===== config.mk =====
export PLATFORM = asap7
export DESIGN_NAME = ser_link_tx
export DESIGN_NICKNAME = d
export VERILOG_FILES = /design/src/rtl/ser_link_tx_pkg.sv /design/src/rtl/ser_tx_buf.sv /design/src/rtl/ser_link_tx.sv
export SDC_FILE = /design/constraint.sdc
export NUM_CORES = 1
export LEC_CHECK = 0
export BUFFER_PORTS_ARGS = -buffer_cell BUFx2_ASAP7_75t_R
export CAP_MARGIN = 20
export CORE_MARGIN = 1.5
export CORE_UTILIZATION = 55
export CORNER = BC
export CTS_CLUSTER_DIAMETER = 5
export DETAILED_ROUTE_END_ITERATION = 12
export PLACE_DENSITY = 0.76
export SYNTH_ARGS = -nofsm -noshare
export SYNTH_HDL_FRONTEND = slang
export SYNTH_SLANG_ARGS = --single-unit

===== constraint.sdc =====
# times in ps, capacitances in fF
create_clock -name clk -period 330 [get_ports clk]
set_input_delay 49.5 -clock clk [delete_from_list [all_inputs] [get_ports clk]]
set_output_delay 49.5 -clock clk [all_outputs]
set_load 2 [all_outputs]

===== src/rtl/ser_link_tx_pkg.sv =====
// Shared definitions for the serial NoC link: system flit width, the
// line-state encodings (also decoded by the peer serial receiver) and the
// even-parity helper used to build the frame trailer bit.
`ifndef HDR_SZ
`define HDR_SZ 4
`endif
`ifndef PL_SZ
`define PL_SZ 8
`endif
`ifndef ADDR_SZ
`define ADDR_SZ 4
`endif

package ser_link_tx_pkg;

    // Flit width used throughout the NoC: header + payload + address.
    localparam int FLIT_W_SYS = `HDR_SZ + `PL_SZ + `ADDR_SZ;

    // Widest flit the parity helper can fold.
    localparam int PAR_MAX_W = 64;

    // Line states; the 3-bit encoding is shared with the serial receiver.
    typedef enum logic [2:0] {
        SER_IDLE   = 3'd0,
        SER_START  = 3'd1,
        SER_DATA   = 3'd2,
        SER_PARITY = 3'd3,
        SER_GAP    = 3'd4
    } ser_state_e;

    // Even parity: XOR of all bits. Narrower flits are zero-extended,
    // which leaves the XOR unchanged.
    function automatic logic even_parity(input logic [PAR_MAX_W-1:0] d);
        return ^d;
    endfunction

endpackage


===== src/rtl/ser_tx_buf.sv =====
// Two-entry flit buffer for the serial link transmitter.
//   SR (shift register slot) holds the flit currently being framed;
//   HR (holding register) holds the next one.
// Ports:
//   clk, reset      - link clock, synchronous active-high reset
//   item_i, valid_i - upstream flit and its valid
//   fsm_idle_i      - framer is in IDLE (direct load into SR allowed)
//   sr_release_i    - SR frees on this edge (frame and forced gap done)
//   busy_o          - HR full, no flit can be accepted (registered)
//   sr_full_o       - SR holds a flit waiting for / in transmission
//   sr_data_o       - flit in SR
module ser_tx_buf
    import ser_link_tx_pkg::*;
#(
    parameter int unsigned FLIT_W = FLIT_W_SYS
) (
    input  logic              clk,
    input  logic              reset,
    input  logic [FLIT_W-1:0] item_i,
    input  logic              valid_i,
    input  logic              fsm_idle_i,
    input  logic              sr_release_i,
    output logic              busy_o,
    output logic              sr_full_o,
    output logic [FLIT_W-1:0] sr_data_o
);

    logic              hr_full_q, hr_full_d;
    logic              sr_full_q, sr_full_d;
    logic [FLIT_W-1:0] hr_data_q, hr_data_d;
    logic [FLIT_W-1:0] sr_data_q, sr_data_d;
    logic              accept;
    logic              sr_open;

    // Next-state of both slots: HR refills SR first, then a new flit lands
    // in SR (only when the framer is idle and SR empty) or else in HR.
    always_comb begin
        accept    = valid_i && !hr_full_q;
        sr_open   = !sr_full_q || sr_release_i;
        hr_full_d = hr_full_q;
        hr_data_d = hr_data_q;
        sr_full_d = sr_full_q;
        sr_data_d = sr_data_q;
        if (sr_open && hr_full_q) begin
            // HR full means busy was high, so no accept can coincide here.
            sr_full_d = 1'b1;
            sr_data_d = hr_data_q;
            hr_full_d = 1'b0;
        end else if (accept && !sr_full_q && fsm_idle_i) begin
            sr_full_d = 1'b1;
            sr_data_d = item_i;
        end else if (accept) begin
            // Includes the edge SR frees with HR empty: the flit parks in HR
            // and moves to the empty SR on the following edge.
            hr_full_d = 1'b1;
            hr_data_d = item_i;
            sr_full_d = sr_full_q && !sr_release_i;
        end else begin
            sr_full_d = sr_full_q && !sr_release_i;
        end
    end

    // Slot registers with synchronous reset.
    always_ff @(posedge clk) begin
        if (reset) begin
            hr_full_q <= 1'b0;
            sr_full_q <= 1'b0;
            hr_data_q <= '0;
            sr_data_q <= '0;
        end else begin
            hr_full_q <= hr_full_d;
            sr_full_q <= sr_full_d;
            hr_data_q <= hr_data_d;
            sr_data_q <= sr_data_d;
        end
    end

    assign busy_o    = hr_full_q;
    assign sr_full_o = sr_full_q;
    assign sr_data_o = sr_data_q;

endmodule


===== src/rtl/ser_link_tx.sv =====
// Serial link transmitter for one router output direction.
// Frames each flit as: start bit (1), FLIT_W data bits LSB first, optional
// even-parity bit, then low idle time before the next start bit.
// Ports:
//   clk, reset  - link clock, synchronous active-high reset
//   item_in     - flit from the router output stage / NI
//   valid       - item_in valid; held by upstream while busy
//   busy        - no flit can be accepted this cycle
//   ser_data    - serial line, idle low, registered
//   ser_busy    - downstream receiver cannot take a new frame
//   active      - frame or forced gap in progress
//   flit_count  - frames completely sent, wraps modulo 2^20
module ser_link_tx
    import ser_link_tx_pkg::*;
#(
    parameter int unsigned FLIT_W    = FLIT_W_SYS,
    parameter bit          PARITY_EN = 1'b1,
    parameter int unsigned GAP       = 1
) (
    input  logic              clk,
    input  logic              reset,
    input  logic [FLIT_W-1:0] item_in,
    input  logic              valid,
    output logic              busy,
    output logic              ser_data,
    input  logic              ser_busy,
    output logic              active,
    output logic [19:0]       flit_count
);

    localparam int unsigned     CNT_W    = $clog2(FLIT_W);
    localparam logic [CNT_W-1:0] LAST_IDX = CNT_W'(FLIT_W - 1);
    localparam logic [CNT_W-1:0] IDX_ONE  = {{(CNT_W-1){1'b0}}, 1'b1};
    // The mandatory IDLE cycle (SR-full check) is itself a low line cycle,
    // so it counts as the first gap cycle. A GAP state is only needed for
    // the remaining GAP-1 cycles; GAP of 0 or 1 goes straight to IDLE.
    localparam bit               GAP_STATE_EN = (GAP > 1);
    localparam logic [2:0]       GAP_LOAD     = GAP_STATE_EN ? 3'(GAP - 2) : 3'd0;

    ser_state_e        state_q;
    logic [FLIT_W-1:0] shift_q;
    logic [CNT_W-1:0]  bit_idx_q;
    logic [2:0]        gap_cnt_q;
    logic              parity_q;
    logic              ser_data_q;
    logic              active_q;
    logic [19:0]       flit_count_q;

    logic              sr_full;
    logic [FLIT_W-1:0] sr_data;
    logic              sr_release;
    logic              fsm_idle;

    ser_tx_buf #(
        .FLIT_W (FLIT_W)
    ) u_buf (
        .clk          (clk),
        .reset        (reset),
        .item_i       (item_in),
        .valid_i      (valid),
        .fsm_idle_i   (fsm_idle),
        .sr_release_i (sr_release),
        .busy_o       (busy),
        .sr_full_o    (sr_full),
        .sr_data_o    (sr_data)
    );

    // SR is released on the edge that ends the low time owned by the frame.
    always_comb begin
        fsm_idle   = (state_q == SER_IDLE);
        sr_release = 1'b0;
        case (state_q)
            SER_DATA:   sr_release = (bit_idx_q == LAST_IDX) && !PARITY_EN && !GAP_STATE_EN;
            SER_PARITY: sr_release = !GAP_STATE_EN;
            SER_GAP:    sr_release = (gap_cnt_q == 3'd0);
            default:    sr_release = 1'b0;
        endcase
    end

    // Framer FSM with shifter, bit/gap counters and registered line outputs.
    always_ff @(posedge clk) begin
        if (reset) begin
            state_q      <= SER_IDLE;
            shift_q      <= '0;
            bit_idx_q    <= '0;
            gap_cnt_q    <= 3'd0;
            parity_q     <= 1'b0;
            ser_data_q   <= 1'b0;
            active_q     <= 1'b0;
            flit_count_q <= 20'd0;
        end else begin
            case (state_q)
                SER_IDLE: begin
                    // ser_busy is only looked at here; a started frame always completes.
                    if (sr_full && !ser_busy) begin
                        state_q    <= SER_START;
                        ser_data_q <= 1'b1;
                        active_q   <= 1'b1;
                        shift_q    <= sr_data;
                        parity_q   <= even_parity(PAR_MAX_W'(sr_data));
                    end else begin
                        ser_data_q <= 1'b0;
                        active_q   <= 1'b0;
                    end
                end
                SER_START: begin
                    state_q    <= SER_DATA;
                    ser_data_q <= shift_q[0];
                    shift_q    <= {1'b0, shift_q[FLIT_W-1:1]};
                    bit_idx_q  <= '0;
                end
                SER_DATA: begin
                    if (bit_idx_q != LAST_IDX) begin
                        ser_data_q <= shift_q[0];
                        shift_q    <= {1'b0, shift_q[FLIT_W-1:1]};
                        bit_idx_q  <= bit_idx_q + IDX_ONE;
                    end else if (PARITY_EN) begin
                        state_q    <= SER_PARITY;
                        ser_data_q <= parity_q;
                    end else if (GAP_STATE_EN) begin
                        state_q      <= SER_GAP;
                        gap_cnt_q    <= GAP_LOAD;
                        ser_data_q   <= 1'b0;
                        flit_count_q <= flit_count_q + 20'd1;
                    end else begin
                        state_q      <= SER_IDLE;
                        ser_data_q   <= 1'b0;
                        active_q     <= 1'b0;
                        flit_count_q <= flit_count_q + 20'd1;
                    end
                end
                SER_PARITY: begin
                    ser_data_q   <= 1'b0;
                    flit_count_q <= flit_count_q + 20'd1;
                    if (GAP_STATE_EN) begin
                        state_q   <= SER_GAP;
                        gap_cnt_q <= GAP_LOAD;
                    end else begin
                        state_q  <= SER_IDLE;
                        active_q <= 1'b0;
                    end
                end
                SER_GAP: begin
                    ser_data_q <= 1'b0;
                    if (gap_cnt_q == 3'd0) begin
                        state_q  <= SER_IDLE;
                        active_q <= 1'b0;
                    end else begin
                        gap_cnt_q <= gap_cnt_q - 3'd1;
                    end
                end
                default: begin
                    state_q    <= SER_IDLE;
                    ser_data_q <= 1'b0;
                    active_q   <= 1'b0;
                end
            endcase
        end
    end

    assign ser_data   = ser_data_q;
    assign active     = active_q;
    assign flit_count = flit_count_q;

endmodule

==> results of run 1 <==
==> synth_stat cells (all sizes together) <==
cell type   n  area [um^2]
OR4         8        0.831
NOR2       38         3.32
AND3       19         1.66
AOI21       3        0.350
INV        48         2.10
AND2        5        0.496
AOI211      1        0.175
AO21        6        0.525
OA21       20         2.04
OR5         2        0.248
OA222      16         2.80
OR3        13         1.20
OA22        1        0.146
AO221       1        0.146
OA211      33         3.85
OR2         8        0.729
NAND2      67         5.86
XOR2        1        0.160
OAI21       3        0.350
DFFHQN     79         23.0
XNOR2      19         3.08
BUF        27         2.06
==> layer usage <==
metal / part of all wire / vias up / GRT usage
M1: - / 1466 / -
M2: 0.41 / 1826 / 0.153
M3: 0.47 / 159 / 0.124
M4: 0.084 / 34 / 0.0317
M5: 0.032 / 0 / 0.0201
M6: 0 / 0 / 0
M7: 0 / - / 0
==> how the worst max path moves through the flow <==
stage / start / end / slack [ps] / depth (start not counted)
final: state_q[1]$_SDFFE_PP0P_ / u_buf.sr_data_o[10]$_SDFFE_PP0P_ / 85 / 6
after floorplan: state_q[0]$_SDFFE_PP0P_ / flit_count[19]$_SDFFE_PP0P_ / 120 / 6
after detailed placement: state_q[1]$_SDFFE_PP0P_ / u_buf.sr_data_o[2]$_SDFFE_PP0P_ / 94 / 6
after CTS: state_q[1]$_SDFFE_PP0P_ / u_buf.sr_data_o[14]$_SDFFE_PP0P_ / 88 / 6
after global placement: state_q[1]$_SDFFE_PP0P_ / flit_count[19]$_SDFFE_PP0P_ / 98 / 5
after global routing: state_q[1]$_SDFFE_PP0P_ / u_buf.sr_data_o[15]$_SDFFE_PP0P_ / 75 / 6
==> power groups by stage <==
| stage | registers (mW) | clock network, mW | logic (mW) |
|---|---|---|---|
| detailed placement | 0.483 | 0 | 0.306 |
| global route | 0.472 | 0.241 | 0.321 |
| global placement | 0.483 | 0 | 0.303 |
| floorplan | 0.471 | 0 | 0.297 |
| CTS | 0.469 | 0.230 | 0.307 |
| finish | 0.468 | 0.228 | 0.306 |
==> metrics by stage <==
step / instance area, um^2 / hold slack (ps) / std cells
final: 60.3 / 19.5 / 526
after global routing: 60.3 / 16.2 / 526
after CTS: 60.3 / 18.9 / 526
after detailed placement: 58.7 / 38.8 / 510
after global placement: 58.7 / 38.6 / 510
after floorplan: 55.2 / 37.4 / 418
==> worst reg2reg max path, delay by kind of cell, from the launching register on <==
family | cells | stage delay [ps]
AO/OA/AOI/OAI | 2 | 56
buffers and inverters | 1 | 26
flip-flops | 1 | 72
AND/OR/NAND/NOR | 3 | 79
==> area by class of cell <==
type / count / share of cell area
sequential: 79 / 0.382
inverter: 48 / 0.0348
clock buffer: 10 / 0.0181
multi-input combinational: 264 / 0.464
timing repair buffer: 47 / 0.0580
tap: 72 / 0.0348
clock inverter: 6 / 0.00822
==> flip-flops by register name (all words and copies together) (netlist names) <==
name             cells
active               1
bit_idx_q            4
flit_count          20
parity_q             1
ser_data             1
shift_q             16
state_q              2
u_buf.busy_o         1
u_buf.hr_data_q     16
u_buf.sr_data_o     16
u_buf.sr_full_o      1
==> cell families (layout without fill, tap and decap cells) <==
logic type	count (synthesis)	count (layout)	share of synthesized area
flops	79	79	0.418
xor+xnor	20	20	0.0587
compound gates	84	84	0.188
simple gates	160	160	0.260
buf+inv	75	111	0.0753
==> out/qor.txt, run 1 <==
Ys Warns: 1
Final TNS setup: 0 ps
Final setup violation count: 0
Pre-Repair DR Iteration Count: 3
WL M2: 362 um
Initial core utilization: 0.568
Root buffer selected by CTS: BUFx2
Final Hold Viols: 0
Worst endpoint data arrival time: 281 ps
Largest net degree at the start of global routing: 56
Slew Viols, Final: 0
Post-cts resize count: 0
Reg2Reg Depth: 6
Mapped cell area: 55.2 um^2
Routed via count: 3,485
Most common cell after layout, fill and taps aside: DFFHQNx1
Pwr Total: 1.00 mW
M4 wire len: 74 um
Clock transition at the registers of the reported paths: 32 ps
Slew HR: 0.663
Hold EP: u_buf.hr_data_q[9]$_SDFFE_PP0P_
Crit Path Class: reg -> reg
Multi-input gate area: 28.0 um^2
Ratio of cells with drive above 1 in the final layout: 0.370
Vias in the first global route: 3,311
Hold Buf Count CTS: 0
Critical path capture point type: flip-flop
WL/cell: 1.67 um
Critical path cell sequence: NOR2x1 -> OAI21x1 -> BUFx3 -> NAND2x1 -> OA222x2 -> NOR2x1
Gate power share: 0.305
Fill cells: 520
WL M3: 411 um
Die Ht: 13.0 um
Iteration-0 DRC Markers: 164
Synth Register Bits: 79
CTS Buf Count: 9
Util after Layout: 0.621
VDD IR-drop max: 4.64 mV
Most frequent CP cell: NOR2x1
Switching Share: 0.320
FP Rows: 36
Kind of cell adding the most delay to the critical path: simple AND/OR/NAND/NOR gates
Vias per inst: 6.63
Reg-to-Reg End: u_buf.sr_data_o[10]$_SDFFE_PP0P_
DIE WIDTH: 13.0 um
Crit share post-route: 0.743
Grt total ovfl: 0
Fin crit period: 245 ps
Deepest clock path buffer count: 2
Final Net Count: 469
DP HPWL: 606 um
Startpoint types: flip-flop
Area delta synth->final: 9.31%
Syn Nets: 438
Static Leak: 37.8 nW
All-layer global routing usage: 0.0670
Hold Crit Class: in -> reg
Status: finished, final reports clean
Measured slew at the worst slew-check pin: 108 ps
GP Congestion: 0.519
FF/Latch Area: 23.0 um^2
Cells after synthesis: 418
Post-CTS Setup Repair Bufs: 0
Pre-CTS setup slack: 94.3 ps
Slowest stage delay, CP: 72 ps
Switching pwr: 0.321 mW
FMAX: 4080 MHz
Worst Hold Launch: item_in[9]
Hold Path Depth: 2
Clk sink count: 79
Flop pwr share: 0.467
CTS HTree Levels: 3
Buf+Inv Stages, Crit Path: 1
Post-synthesis sequential area ratio: 0.418
Die ar.: 169 um^2
PortBufs: 42
Post-synth cell types: 31
Pwr Density: 16,600 nW/um^2
Skew-Pair Late Insertion Delay: 49 ps
Final WL: 876 um
CTS tree: done
Commonest non-fill, non-tap cells in the layout: DFFHQNx1, NAND2x1, BUFx2
Antenna violation net count after detailed routing: 0
Reg-to-Reg Start: state_q[1]$_SDFFE_PP0P_
Antenna cells: 0
DRC: 0
# IOs: 43
Clock network power share: 0.228
Syn avg cell area: 0.132 um^2
MaxCap Viol Count: 0
RSZ-0062 raised after global routing: no
Final Skew: 4.73 ps
Area of the core: 97.1 um^2
Worst R2R Setup Slack: 85 ps
Worst-path fanout max: 18
Slowest-stage cell, CP: DFFHQNx1
First-pass GRT wire length: 1.50 mm
Req. time, crit path: 366 ps
P_int: 0.681 mW
Final worst slack: 84.9 ps
(Power assumes the default switching activity.)
==> inputs of run 2 (changes only) <==
==> constraint.sdc (replaced) <==
# times in ps, capacitances in fF
create_clock -name clk -period 230 [get_ports clk]
set_input_delay 34.5 -clock clk [delete_from_list [all_inputs] [get_ports clk]]
set_output_delay 34.5 -clock clk [all_outputs]
set_load 2 [all_outputs]
==> run 2 against run 1 <==
- clock power is 100% higher
- power is 58% higher
- highest routed layer unchanged
- clock skew is 0.68 ps higher
- wire length is 2.4% higher
- setup slack worse by 60 ps
- non-clock buffer count is 9 higher
- via count is 2.9% higher
- hold slack worse by 15 ps
- largest power group unchanged
- sequential cell count stayed put
- critical path depth is 1 lower
- sequential share of layout area is 1.2 points lower
- first-iteration DRC count is 12% lower
==> out/qor.txt, run 2 (synthesis gave the netlist of run 1 again) <==
Multi-input gate area: 28.0 um^2
Hold WS: 4.05 ps
Gate power share: 0.291
All-layer global routing usage: 0.0657
Crit share post-route: 0.894
FMAX: 4870 MHz
Area of the core: 97.1 um^2
Switching Share: 0.300
MaxCap Viol Count: 0
Largest register FFs: 20
Hold Crit Class: in -> reg
Final setup violation count: 0
Fill cells: 516
Final Net Count: 478
Flop pwr share: 0.419
Slew Viols, Final: 0
DP HPWL: 620 um
FP Rows: 36
Final TNS setup: 0 ps
Slowest stage delay, CP: 50 ps
Kind of cell adding the most delay to the critical path: simple AND/OR/NAND/NOR gates
Buf+Inv Stages, Crit Path: 0
Layout Cells excl Fill: 535
P_int: 1.11 mW
Antenna cells: 0
GP Congestion: 0.527
Final Hold Viols: 0
Largest net degree at the start of global routing: 34
VDD IR-drop max: 7.67 mV
DRC: 0
Critical path cell sequence: OR5x2 -> OR3x2 -> OR3x1 -> OR2x2 -> AOI211x1
Clock network power share: 0.290
Slowest-stage cell, CP: DFFHQNx1
Startpoint types: flip-flop
PortBufs: 42
Final instance area: 62.2 um^2
Static Leak: 40.1 nW
Crit Path Class: reg -> reg
Clock transition at the registers of the reported paths: 34 ps
Cell Area, Placed: 59.6 um^2
CTS HTree Levels: 3
Pwr Total: 1.59 mW
Fin crit period: 206 ps
Routed via count: 3,586
Clk sink count: 79
Worst endpoint data arrival time: 241 ps
Final Skew: 5.41 ps
Vias per inst: 6.70
Commonest non-fill, non-tap cells in the layout: DFFHQNx1, NAND2x1, BUFx2
Most common cell after layout, fill and taps aside: DFFHQNx1
Die Ht: 13.0 um
Pre-Repair DR Iteration Count: 4
Vias in the first global route: 3,291
Req. time, crit path: 266 ps
Final WL: 897 um
CTS Buf Count: 9
Pwr Density: 25,500 nW/um^2
Worst-path fanout max: 7
RSZ-0062 raised after global routing: no
# IOs: 43
CTS tree: done
WL M2: 380 um
Final worst slack: 24.5 ps
Grt total ovfl: 0
First-pass GRT wire length: 1.48 mm
Switching pwr: 0.475 mW
M4 wire len: 70 um
Placed insts: 517
Critical path capture point type: flip-flop
WL M3: 418 um
Iteration-0 DRC Markers: 145
Measured slew at the worst slew-check pin: 94.9 ps
Area delta synth->final: 12.8%
WL/cell: 1.68 um
Initial core utilization: 0.568
Status: finished, final reports clean
Slew HR: 0.703
Die ar.: 169 um^2
Skew-Pair Late Insertion Delay: 49 ps
Deepest clock path buffer count: 2
Root buffer selected by CTS: BUFx2
FF/Latch Area: 23.0 um^2
DIE WIDTH: 13.0 um
Util after Layout: 0.641
Antenna violation net count after detailed routing: 0
Ratio of cells with drive above 1 in the final layout: 0.382
Pre-CTS setup slack: 25.2 ps
-- run 2: cell count changes in the layout (fill, tap and decap cells not counted), moves of 2 or more --
cell / delta
BUFx3: +2
BUFx6f: +5
INVx5: -2
BUFx2: +2
INVx3: -4
BUFx24: +2
INVx6: +2
-- run 2: layout make-up --
type                       count  share of cell area
sequential                    79               0.370
inverter                      48              0.0337
clock inverter                 3             0.00609
timing repair buffer          56              0.0731
clock buffer                  13              0.0335
multi-input combinational    264               0.449
tap                           72              0.0337
-- run 2: worst paths after layout --
| check | start | endpoint | slack, ps | depth (start not counted) |
|---|---|---|---|---|
| max reg2reg | flit_count[0]$_SDFFE_PP0P_ | flit_count[13]$_SDFFE_PP0P_ | 24 | 5 |
| min | item_in[3] | u_buf.hr_data_q[3]$_SDFFE_PP0P_ | 4 | 2 |
| max | flit_count[0]$_SDFFE_PP0P_ | flit_count[13]$_SDFFE_PP0P_ | 24 | 5 |
| min reg2reg | flit_count[16]$_SDFFE_PP0P_ | flit_count[16]$_SDFFE_PP0P_ | 41 | 1 |
-- run 2: what timing repair did --
action / in CTS / in global routing
endpoints found under the hold margin: 0 / 2
setup endpoints to repair: 0 / 0
hold buffers: 0 / 2
resized for setup: 0 / 0
setup buffers: 0 / 0
-- run 2: power groups by stage --
stage,Clock [mW],Combinational [mW],Sequential [mW]
detailed placement,0,0.461,0.685
floorplan,0,0.427,0.676
global placement,0,0.458,0.685
global route,0.481,0.482,0.669
CTS,0.465,0.463,0.665
finish,0.460,0.462,0.665
-- run 2: routing by layer --
layer  global-route usage  part of all wire  vias to the layer above
M1                      -                 -                     1482
M4                 0.0238             0.078                       28
M2                  0.154              0.42                     1922
M7                      0                 0                        -
M5                 0.0228             0.031                        0
M6                      0                 0                        0
M3                  0.121              0.47                      154
==> inputs of run 3 (changes only) <==
--- a/config.mk
+++ b/config.mk
@@ -10,9 +10,12 @@
 export CORE_MARGIN = 1.5
 export CORE_UTILIZATION = 55
 export CORNER = BC
+export CTS_BUF_LIST = BUFx4_ASAP7_75t_R BUFx8_ASAP7_75t_R BUFx16f_ASAP7_75t_R
 export CTS_CLUSTER_DIAMETER = 5
 export DETAILED_ROUTE_END_ITERATION = 12
+export MAX_ROUTING_LAYER = M5
 export PLACE_DENSITY = 0.76
+export RECOVER_POWER = 25
 export SYNTH_ARGS = -nofsm -noshare
 export SYNTH_HDL_FRONTEND = slang
 export SYNTH_SLANG_ARGS = --single-unit
==> run 3 against run 2 <==
- final cell count is 0.37% lower
- global-route usage grew 2.1 points
- power decreased by 5.0%
- via count shrank 1.6%
- count of clock-buffer cells in the layout fell by 2
- combinational power about the same
- critical path type unchanged
- largest power group unchanged
==> out/qor.txt, run 3 (synthesis gave the netlist of run 1 again) <==
Ratio of cells with drive above 1 in the final layout: 0.377
Routed via count: 3,529
Slew Viols, Final: 0
MaxCap Viol Count: 0
Final TNS setup: 0 ps
Final Hold Viols: 0
Area of the core: 97.1 um^2
Worst-path fanout max: 32
All-layer global routing usage: 0.0863
Pre-Repair DR Iteration Count: 3
Buf+Inv Stages, Crit Path: 3
Final worst slack: 20.3 ps
Commonest non-fill, non-tap cells in the layout: DFFHQNx1, NAND2x1, INVx1
Highest Signal Layer: M5
# IOs: 43
Grt total ovfl: 0
Crit Path Class: reg -> reg
Req. time, crit path: 277 ps
DP HPWL: 631 um
Post-CTS Setup Repair Bufs: 0
Clk sink count: 79
Clock transition at the registers of the reported paths: 22 ps
WL M3: 418 um
VDD IR-drop max: 6.89 mV
WL M2: 374 um
CTS tree: done
Measured slew at the worst slew-check pin: 93.2 ps
Slowest stage delay, CP: 42 ps
Iteration-0 DRC Markers: 129
Hold Buf Count CTS: 0
Skew-Pair Late Insertion Delay: 49 ps
Util after Layout: 0.636
Final Net Count: 476
Root buffer selected by CTS: BUFx4
Critical path capture point type: flip-flop
Die ar.: 169 um^2
Post-cts resize count: 0
DIE WIDTH: 13.0 um
First-pass GRT wire length: 1.47 mm
Die Ht: 13.0 um
Antenna violation net count after detailed routing: 0
Final WL: 898 um
M4 wire len: 69 um
Vias per inst: 6.62
GP Congestion: 0.553
PortBufs: 42
Worst endpoint data arrival time: 256 ps
Pwr Density: 24,400 nW/um^2
FP Rows: 36
Hold WS: 5.60 ps
Vias in the first global route: 3,324
Largest register FFs: 20
DRC: 0
RSZ-0062 raised after global routing: no
Largest net degree at the start of global routing: 34
Area delta synth->final: 11.9%
Startpoint types: flip-flop
Deepest clock path buffer count: 2
Antenna cells: 0
Crit share post-route: 0.912
Slew HR: 0.709
Final Skew: 3.83 ps
Pre-CTS setup slack: 25.1 ps
Status: finished, final reports clean
Fin crit period: 210 ps
WL/cell: 1.68 um
Hold Crit Class: in -> reg
FMAX: 4770 MHz
Most common cell after layout, fill and taps aside: DFFHQNx1
Critical path cell sequence: BUFx2 -> INVx1 -> AND3x1 -> AO21x1 -> BUFx6f -> OA211x2 -> OA21x2
Kind of cell adding the most delay to the critical path: compound AO/OA/AOI/OAI gates
Static Leak: 39.3 nW
Initial core utilization: 0.568
Slowest-stage cell, CP: DFFHQNx1
Final setup violation count: 0
CTS HTree Levels: 3
CTS Buf Count: 9
## run 3: cell count changes in the layout (fill, tap and decap cells not counted), moves of 2 or more
cell / delta
BUFx2: -9
BUFx4: +9
BUFx24: -3
BUFx3: -2
## run 3: worst paths after layout
check | startpoint | endpoint | slack, ps | depth (start not counted)
worst max-delay path | state_q[1]$_SDFFE_PP0P_ | shift_q[5]$_SDFFE_PP0P_ | 20 | 7
worst min-delay path | item_in[15] | u_buf.hr_data_q[15]$_SDFFE_PP0P_ | 6 | 2
worst max register to register | state_q[1]$_SDFFE_PP0P_ | shift_q[5]$_SDFFE_PP0P_ | 20 | 7
worst min register to register | flit_count[16]$_SDFFE_PP0P_ | flit_count[16]$_SDFFE_PP0P_ | 39 | 1
## run 3: layout make-up
type                    count  area [um^2]
flip-flops and latches     79         23.0
fillers                   512         35.4
clock buffers              11         1.41
inverters                  48         2.10
well taps                  72         2.10
multi-input cells         264         27.9
clock inverters             5        0.773
repair buffers             54         4.37
## run 3: routing by layer
layer / vias to the layer above / global-route usage
M1: 1477 / -
M2: 1875 / 0.153
M3: 144 / 0.124
M4: 33 / 0.0207
M5: 0 / 0.0277
M6: 0 / -
M7: - / -
## run 3: stage by stage
stage | cells | power, mW | cell area (um^2)
finish | 533 | 1.51 | 61.7
global route | 533 | 1.55 | 61.7
CTS | 533 | 1.51 | 61.8
detailed placement | 517 | 1.15 | 59.6
global placement | 517 | 1.14 | 59.6
floorplan | 418 | 1.10 | 55.2
## run 3: power breakdown
part           leakage, nW  total (mW)  switching (mW)  internal (mW)
Sequential            12.9       0.664          0.0500          0.614
Clock                 1.62       0.383           0.211          0.172
Combinational         24.8       0.461           0.216          0.244
## run 3: worst register-to-register path, stage by stage, from the launching register on
cell and delay, ps:
DFFHQNx1 42, BUFx2 29, INVx1 15, AND3x1 18, AO21x1 19, BUFx6f 20
OA211x2 49, OA21x2 17
